File: src/rtl/aes_pkg.sv
// aes_pkg: shared constants and enum types for the iterative AES-128 round sequencer.
package aes_pkg;

  localparam int AES_DW = 128;
  localparam int AES_NR = 10;
  localparam int AES_CW = 4;

  typedef enum logic [1:0] {
    IDLE  = 2'd0,
    ROUND = 2'd1,
    DONE  = 2'd2
  } aes_seq_state_t;

  typedef enum logic [1:0] {
    CNT_HOLD  = 2'd0,
    CNT_LOAD1 = 2'd1,
    CNT_INC   = 2'd2,
    CNT_CLEAR = 2'd3
  } aes_cnt_op_t;

endpackage

File: src/rtl/aes_round_counter.sv
// aes_round_counter: round counter with load-1, saturating increment and clear.
// is_last flags the final round, which skips MixColumns.
module aes_round_counter
  import aes_pkg::*;
#(
  parameter int NR = AES_NR,
  parameter int CW = AES_CW
) (
  input  logic          clk,
  input  logic          rst,
  input  aes_cnt_op_t   op,
  output logic [CW-1:0] count,
  output logic          is_last
);

  // Round counter register; increment saturates so the count never passes NR
  always_ff @(posedge clk) begin
    if (rst) begin
      count <= '0;
    end else begin
      case (op)
        CNT_LOAD1: count <= CW'(1);
        CNT_INC:   if (count < CW'(NR)) count <= count + CW'(1);
        CNT_CLEAR: count <= '0;
        default:   count <= count;
      endcase
    end
  end

  assign is_last = (count == CW'(NR));

endmodule

File: src/rtl/aes_round_sequencer.sv
// aes_round_sequencer: iterative AES-128 encryption controller. Owns the state
// register, round counter and round-key index; the shared round datapath and the
// round-key store live outside. One block in flight at a time: accept, NR rounds,
// then hold the ciphertext until the consumer takes it.
// Optional feature macro: AES_SEQ_ABORT_EN (adds the 'abort' input).
module aes_round_sequencer
  import aes_pkg::*;
#(
  parameter int DW = AES_DW,
  parameter int NR = AES_NR,
  parameter int CW = AES_CW
) (
  input  logic          clk,
  input  logic          rst,
`ifdef AES_SEQ_ABORT_EN
  input  logic          abort,
`endif
  input  logic          in_valid,
  output logic          in_ready,
  input  logic [DW-1:0] in_data,
  output logic          out_valid,
  input  logic          out_ready,
  output logic [DW-1:0] out_data,
  output logic [CW-1:0] rk_idx,
  input  logic [DW-1:0] rk_i,
  output logic [DW-1:0] rnd_state_o,
  output logic          rnd_last_o,
  input  logic [DW-1:0] rnd_state_i
);

  aes_seq_state_t state, state_next;
  logic [DW-1:0]  state_reg, state_reg_next;
  aes_cnt_op_t    cnt_op;
  logic [CW-1:0]  count;
  logic           is_last;
  logic           abort_req;

`ifdef AES_SEQ_ABORT_EN
  assign abort_req = abort;
`else
  assign abort_req = 1'b0;
`endif

  aes_round_counter #(
    .NR(NR),
    .CW(CW)
  ) u_counter (
    .clk    (clk),
    .rst    (rst),
    .op     (cnt_op),
    .count  (count),
    .is_last(is_last)
  );

  // FSM state and cipher state register
  always_ff @(posedge clk) begin
    if (rst) begin
      state     <= IDLE;
      state_reg <= '0;
    end else begin
      state     <= state_next;
      state_reg <= state_reg_next;
    end
  end

  // Next-state, counter control and handshake outputs
  always_comb begin
    state_next     = state;
    state_reg_next = state_reg;
    cnt_op         = CNT_HOLD;
    in_ready       = 1'b0;
    out_valid      = 1'b0;
    rk_idx         = '0;
    rnd_last_o     = 1'b0;
    case (state)
      IDLE: begin
        in_ready = 1'b1;
        if (in_valid) begin
          state_reg_next = in_data ^ rk_i;
          cnt_op         = CNT_LOAD1;
          state_next     = ROUND;
        end
      end
      ROUND: begin
        rk_idx     = count;
        rnd_last_o = is_last;
        if (abort_req) begin
          cnt_op     = CNT_CLEAR;
          state_next = IDLE;
        end else begin
          state_reg_next = rnd_state_i;
          if (is_last) begin
            state_next = DONE;
          end else begin
            cnt_op = CNT_INC;
          end
        end
      end
      DONE: begin
        out_valid = 1'b1;
        if (abort_req || out_ready) begin
          cnt_op     = CNT_CLEAR;
          state_next = IDLE;
        end
      end
      default: begin
        cnt_op     = CNT_CLEAR;
        state_next = IDLE;
      end
    endcase
  end

  assign out_data    = state_reg;
  assign rnd_state_o = state_reg;

endmodule

File: config.mk
export PLATFORM = asap7
export DESIGN_NAME = aes_round_sequencer
export DESIGN_NICKNAME = d
export VERILOG_FILES = /design/src/rtl/aes_pkg.sv /design/src/rtl/aes_round_counter.sv /design/src/rtl/aes_round_sequencer.sv
export SDC_FILE = /design/constraint.sdc
export NUM_CORES = 1
export LEC_CHECK = 0
export BUFFER_PORTS_ARGS = -buffer_cell BUFx2_ASAP7_75t_R
export CAP_MARGIN = 25
export CORE_AREA = 1 1 21.4 21.6
export CORNER = TC
export DETAILED_ROUTE_END_ITERATION = 10
export DIE_AREA = 0 0 22.4 22.6
export GPL_TIMING_DRIVEN = 0
export SLEW_MARGIN = 20
export SYNTH_ARGS = -nofsm -noshare
export SYNTH_HDL_FRONTEND = slang
export SYNTH_SLANG_ARGS = --single-unit
File: constraint.sdc
# times in ps, capacitances in fF
create_clock -name clk -period 380 [get_ports clk]
set_input_delay 38 -clock clk [delete_from_list [all_inputs] [get_ports clk]]
set_output_delay 38 -clock clk [all_outputs]
set_load 5 [all_outputs]
==> flow_metrics.tcl, run 1 <==
set metrics [dict create \
    status "complete, no violations" \
    dp_hpwl_um 3749 \
    io_pins 651 \
    grt_pass1_wl_um 6636 \
    p_leak_nw 166.1 \
    worstMarginPinSlew_ps 62.66 \
    area.growth.synth_to_final_pct 52.28 \
    synth_xor_area_frac 0.1590 \
    clock_tree.buffer_depth 2 \
    synthCells 1015 \
    ant_nets 0 \
    drt_iter0_drc 217 \
    fin_skew_ps 4.988 \
    yosys_register_bits 134 \
    path_max_fanout 10 \
    num_rows 76 \
    synthDistinctLibCells 27 \
    vdd_ir_drop_max_mv 3.825 \
    clk_latency_ps 85 \
    dieWidth_um 22.40 \
    finalSetupViolCount 0 \
    track_usage 0.1038 \
    maxCapViolCount 0 \
    grt_max_degree 17 \
    gp_congestion 0.5885 \
    rsz0062_at_grt "false" \
    n_antenna_cell 0 \
    syn_nets 1403 \
    grt-ovfl-total 0 \
    io_buffer_count 650 \
    required_ps 342 \
    synth_area_leaders "DFFHQNx1 (30%), XOR2x2 (16%), AO221x1 (15%)" \
    vias 12654 \
    cts.sinks 134 \
    synth_comb_area_leader "compound AO/OA/AOI/OAI gates" \
    vias_per_cell 6.384 \
    drtPass1Iterations 3 \
    synth_top_cell_by_area "DFFHQNx1" \
    dieArea_um2 506.2 \
    fp.coreArea_um2 417.7 \
    drt_wl_total_um 4505 \
    whs_ps 8.250 \
    worstPathArrival_ps 309 \
    largest_reg_flops 128 \
    tritoncts "done" \
    synth_compound_area_frac 0.2990 \
    synthSimpleGateAreaFrac 0.01581 \
    regArea_um2 39.07 \
    drive_gt1_frac 0.6776 \
    worstSetupPathType "reg -> out" \
    crit_path_end_kind "primary output" \
    regToRegSetupSlack_ps 127 \
    cts_setup_buffers 0 \
    wl_per_cell_um 2.273 \
    yosysWarnings 1 \
    h-tree-depth 4 \
    final.fill_count 2148 \
    fmax_mhz 2878 \
    period_share 0.9144 \
    fin_nets 2205 \
    synth_top_area_frac 0.3027 \
    finalCriticalPeriod_ps 347.5 \
    syn_area_um2 129.1 \
    die_h_um 22.60 \
    grt_pass1_vias 12617 \
    hold_class "in -> reg" \
    multiInputGateArea_um2 61.16 \
    relSlewSlack 0.8042 \
    start_util 0.3090 \
    finalMaxSlewViolations 0 \
    cts-root-buf "BUFx4" \
    worst_setup_path_start_kind "flip-flop" \
    synthAdderAreaFrac 0 \
    numCtsBuffers 17 \
    synth_area_per_cell_um2 0.1272 \
    cts.clk_slew.worst_paths_ps 14 \
    post-route-drc-count 0 \
    power_density_mw_per_mm2 9297 \
    hold_viol 0 \
    seq_area_frac_synth 0.3027 \
    finalSetupTns_ps 0 \
]
==> worst paths after layout <==
path | startpoint | endpoint | cells past startpoint
max | state[1]$_SDFFE_PP0P_ | rnd_last_o | 5
min | rst | u_counter.count[1]$_SDFFE_PP0P_ | 3
max reg2reg | state[0]$_SDFFE_PP0P_ | out_data[80]$_SDFFE_PP0P_ | 7
min reg2reg | out_data[80]$_SDFFE_PP0P_ | out_data[80]$_SDFFE_PP0P_ | 2
==> power breakdown <==
| part | switching [mW] | internal [mW] |
|---|---|---|
| logic | 0.458 | 0.360 |
| registers | 0.0297 | 0.498 |
| clock network | 0.168 | 0.314 |
| total | 0.656 | 1.17 |
==> cell usage in the layout (no fill, tap or decap), types with 2 or more instances in the layout <==
master / count
AND3x1: 7
BUFx2: 962
OAI22x1: 128
INVx2: 90
DFFHQNx1: 134
AND2x2: 2
NAND2x1: 3
BUFx4f: 3
AO21x1: 3
XOR2x2: 128
INVx1: 173
OAI21x1: 2
BUFx10: 18
BUFx6f: 14
AO32x1: 2
BUFx24: 3
AO221x1: 129
OR3x1: 4
BUFx3: 11
==> kinds of logic (layout without fill, tap and decap cells) <==
family / Yosys count / after routing
xor gates and xnor gates: 128 / 128
buffers and inverters: 464 / 1279
DFF: 134 / 134
and+or+nand+nor: 22 / 22
AOI/OAI and AO/OA: 267 / 267
==> critical path, stage by stage (launching register included) <==
cell      delay, ps
DFFHQNx1         69
BUFx2            49
NAND2x1          24
NOR2x1           18
AND4x1           33
BUFx2            30
==> routing by layer <==
metal,GRT usage,wire length (µm),vias to the layer above,part of all wire
M4,0.04630,484,381,0.11
M1,-,-,4871,-
M7,0,0,-,0
M2,0.2266,1709,6377,0.38
M3,0.1949,1976,1025,0.44
M5,0.04253,334,0,0.074
M6,0,0,0,0
==> synth_stat cells (all sizes together) <==
master and n:
OA21 1, AND3 7, AOI211 1, BUF 200, AO32 2, AO21 3, AND2 2, AND4 2
NOR2 1, NAND2 4, DFFHQN 134, OAI22 128, INV 264, OR4 1, AO221 129, XOR2 128
OR2 1, OR3 4, OAI21 2, AOI21 1
==> metrics by stage <==
stage          cells  total power, mW  cell area (µm²)  worst slack (ps)    util
2_1_floorplan   1015            1.082            129.1             135.6       -
3_3_place_gp    1817            1.334            180.9             118.2  0.4331
3_5_place_dp    1817            1.335            180.9             118.5  0.4331
4_1_cts         1982            1.841            196.6             22.40  0.4706
5_1_grt         1982            1.886            196.6             13.59  0.4706
6_report        1982            1.828            196.6             32.53  0.4706
==> cell type report <==
class                      count  share of cell area
buffer                       200             0.08114
clock buffer                  30             0.02952
clock inverter                 2           0.0008900
inverter                     264             0.06564
multi-input combinational    417              0.3111
sequential                   134              0.1988
tap                          152             0.02255
timing repair buffer         783              0.2904
==> timing repair <==
action,in CTS,in global routing
resized for setup,0,0
hold buffers,133,0
hold endpoints to repair,131,0
Power figures use the tool's default switching activity.
==> inputs of run 2 (changes only) <==
- ABC_AREA: not set -> 1
- CORE_AREA: 1 1 21.4 21.6 -> 1 1 21.1 21.3
- DIE_AREA: 0 0 22.4 22.6 -> 0 0 22.1 22.3
==> run 2 against run 1 <==
Register-to-register slack worse by 40 ps. Clock power down 16%. Clock-buffer cell count down 3. Largest cell class unchanged. Global-route usage up 0.91 points. Die area down 2.6%. Power up 7.3%. Core utilization up 8.0 points. Area after synthesis up 3.6%. Worst setup slack worse by 3.6 ps. Critical path type unchanged. Synthesized cell count up 1.6%. Clock skew down 0.37 ps.
==> flow_metrics.tcl, run 2 <==
set metrics [dict create \
    p_comb_frac 0.520 \
    relSlewSlack 0.7724 \
    synth_top_cell_by_area "DFFHQNx1" \
    seq_area_frac_synth 0.2922 \
    cts-root-buf "BUFx4" \
    final_cell_mix "BUFx2 (1228), DFFHQNx1 (134), INVx1 (133), AOI21x1 (132)" \
    synthTopCellsByCount "BUFx2 (160), DFFHQNx1 (134), INVx1 (133)" \
    power_frac_seq 0.273 \
    dieArea_um2 492.8 \
    cts.sinks 134 \
    synthDistinctLibCells 25 \
    grt_max_degree 17 \
    clock_tree.buffer_depth 2 \
    cts.clk_slew.worst_paths_ps 14 \
    tritoncts "done" \
    io_pins 651 \
    required_ps 342 \
    hold_viol 0 \
    dp_slack_ps 108.3 \
    area.growth.synth_to_final_pct 64.85 \
    syn_area_um2 133.7 \
    finalCriticalPeriod_ps 351.1 \
    yosys_register_bits 134 \
    synth_area_per_cell_um2 0.1297 \
    path_max_fanout 10 \
    min_from "in_data[28]" \
    crit_slowest_cell "DFFHQNx1" \
    power.net_switching_mw 0.7383 \
    worst_setup_path_start_kind "flip-flop" \
    fmax_mhz 2849 \
    finalMaxSlewViolations 0 \
    synthCells 1031 \
    crit_path_end_kind "primary output" \
    hold_class "in -> reg" \
    setup_ws_ps 28.94 \
    vias_per_cell 6.039 \
    grt_pass1_vias 13681 \
    p_leak_nw 190.3 \
    dp_hpwl_um 3819 \
    multiInputGateArea_um2 70.19 \
    track_usage 0.1129 \
    drtPass1Iterations 4 \
    synth_top_area_frac 0.2922 \
    post-route-drc-count 0 \
    r2r_start "state[1]$_SDFFE_PP0P_" \
    rsz0062_at_grt "false" \
    vias 13721 \
    startpoint "state[0]$_SDFFE_PP0P_" \
    maxCapViolCount 0 \
    max_stage_delay_ps 53 \
    yosysWarnings 1 \
    start_util 0.3341 \
    layoutNonFillerInstCount 2272 \
    fin_nets 2502 \
    drt_iter0_drc 137 \
    gp_congestion 0.6059 \
    ant_nets 0 \
    vdd_ir_drop_max_mv 3.537 \
    async_flop_share 0 \
    status "complete, no violations" \
    final.fill_count 2121 \
    crit_top_cell "BUFx2" \
    io_buffer_count 649 \
    n_antenna_cell 0 \
    fin_skew_ps 4.616 \
    num_rows 74 \
    worstPathArrival_ps 313 \
    synth_area_leaders "DFFHQNx1 (29%), XOR2x2 (15%), OAI22x1 (14%)" \
    clkPwrFrac 0.207 \
    yosysMostFrequentCell "BUFx2" \
    p_sw_frac 0.3765 \
    worstSetupPathType "reg -> out" \
    synth_ff_type "DFFHQNx1" \
    post_cts_resized 0 \
    fp.coreArea_um2 400.3 \
    placedCellCount 1828 \
    power_density_mw_per_mm2 8894 \
    finalSetupViolCount 0 \
    grt-ovfl-total 0 \
    regArea_um2 39.07 \
    die_h_um 22.30 \
    intPower_mw 1.222 \
    numCtsBuffers 17 \
    finalSetupTns_ps 0 \
    h-tree-depth 4 \
    drt_wl_total_um 4741 \
    worstMarginPinSlew_ps 72.82 \
    wl_per_cell_um 2.087 \
    layout_commonest_cell "BUFx2" \
    period_share 0.9238 \
    dieWidth_um 22.10 \
    grt_pass1_wl_um 7121 \
    drive_gt1_frac 0.6742 \
    largest_reg_flops 128 \
    cp_cell_sequence "BUFx6f, BUFx2, BUFx2, AND2x2, BUFx2" \
    clk_latency_ps 84 \
    whs_ps 5.768 \
    syn_nets 1419 \
]
-- run 2: cell types whose count changed after synthesis, moves of 4 or more --
cell     delta
AOI21x1   +131
AO221x1   -129
AO21x1    +126
INVx2      -89
INVx1      -40
BUFx2      -14
NOR2x1     +14
BUFx12f    +10
BUFx6f      +5
NAND2x1     +5
OR3x1       -4
-- run 2: layout make-up --
cell class                 instances  share of cell area
multi-input combinational        559              0.3183
sequential                       134              0.1772
inverter                         136             0.02744
clock inverter                     2           0.0006613
buffer                           202             0.08359
clock buffer                      27             0.02123
tap                              148             0.01957
timing repair buffer            1064              0.3519
-- run 2: worst paths after layout --
check | to | slack (ps) | cells after the start
setup / recovery | in_ready | 29 | 5
hold / removal | out_data[28]$_SDFFE_PP0P_ | 6 | 4
setup reg to reg | out_data[109]$_SDFFE_PP0P_ | 86 | 10
hold reg to reg | out_data[44]$_SDFFE_PP0P_ | 66 | 2
-- run 2: what timing repair did --
item                                    in CTS  in global routing
endpoints found under the setup margin       0                  1
hold buffers                               373                 40
endpoints found under the hold margin      131                 19
setup buffers                                0                  2
-- run 2: kinds of logic after synthesis --
kind of cell	after synthesis	synth area share
buffers and inverters	338	0.1830
DFF	134	0.2922
xor gates and xnor gates	130	0.1559
and+or+nand+nor	35	0.02551
AOI/OAI and AO/OA	394	0.3434
-- run 2: per-layer routing --
layer,wire length [µm],track usage
M2,1672,0.2276
M3,2160,0.2236
M4,587,0.05293
M5,320,0.04894
M6,0,0
M7,0,0
-- run 2: power groups by stage --
stage / sequential [mW] / combinational (mW) / clock, mW
4_1_cts: 0.535 / 1.01 / 0.413
3_3_place_gp: 0.546 / 0.901 / 0
6_report: 0.535 / 1.02 / 0.406
5_1_grt: 0.538 / 1.06 / 0.426
3_5_place_dp: 0.547 / 0.901 / 0
2_1_floorplan: 0.541 / 0.643 / 0
-- run 2: critical path, delay by kind of cell, from the launching register on --
family / cells / cell delay, ps
flip-flops: 1 / 53
buffers and inverters: 4 / 141
AND/OR/NAND/NOR: 1 / 29
-- run 2: per-stage QoR --
step,power [mW],util,area (µm²)
after global placement,1.446,0.4631,185.4
after detailed placement,1.448,0.4631,185.4
after CTS,1.960,0.5431,217.4
after floorplan,1.184,-,133.7
after global routing,2.023,0.5508,220.5
final,1.961,0.5508,220.5
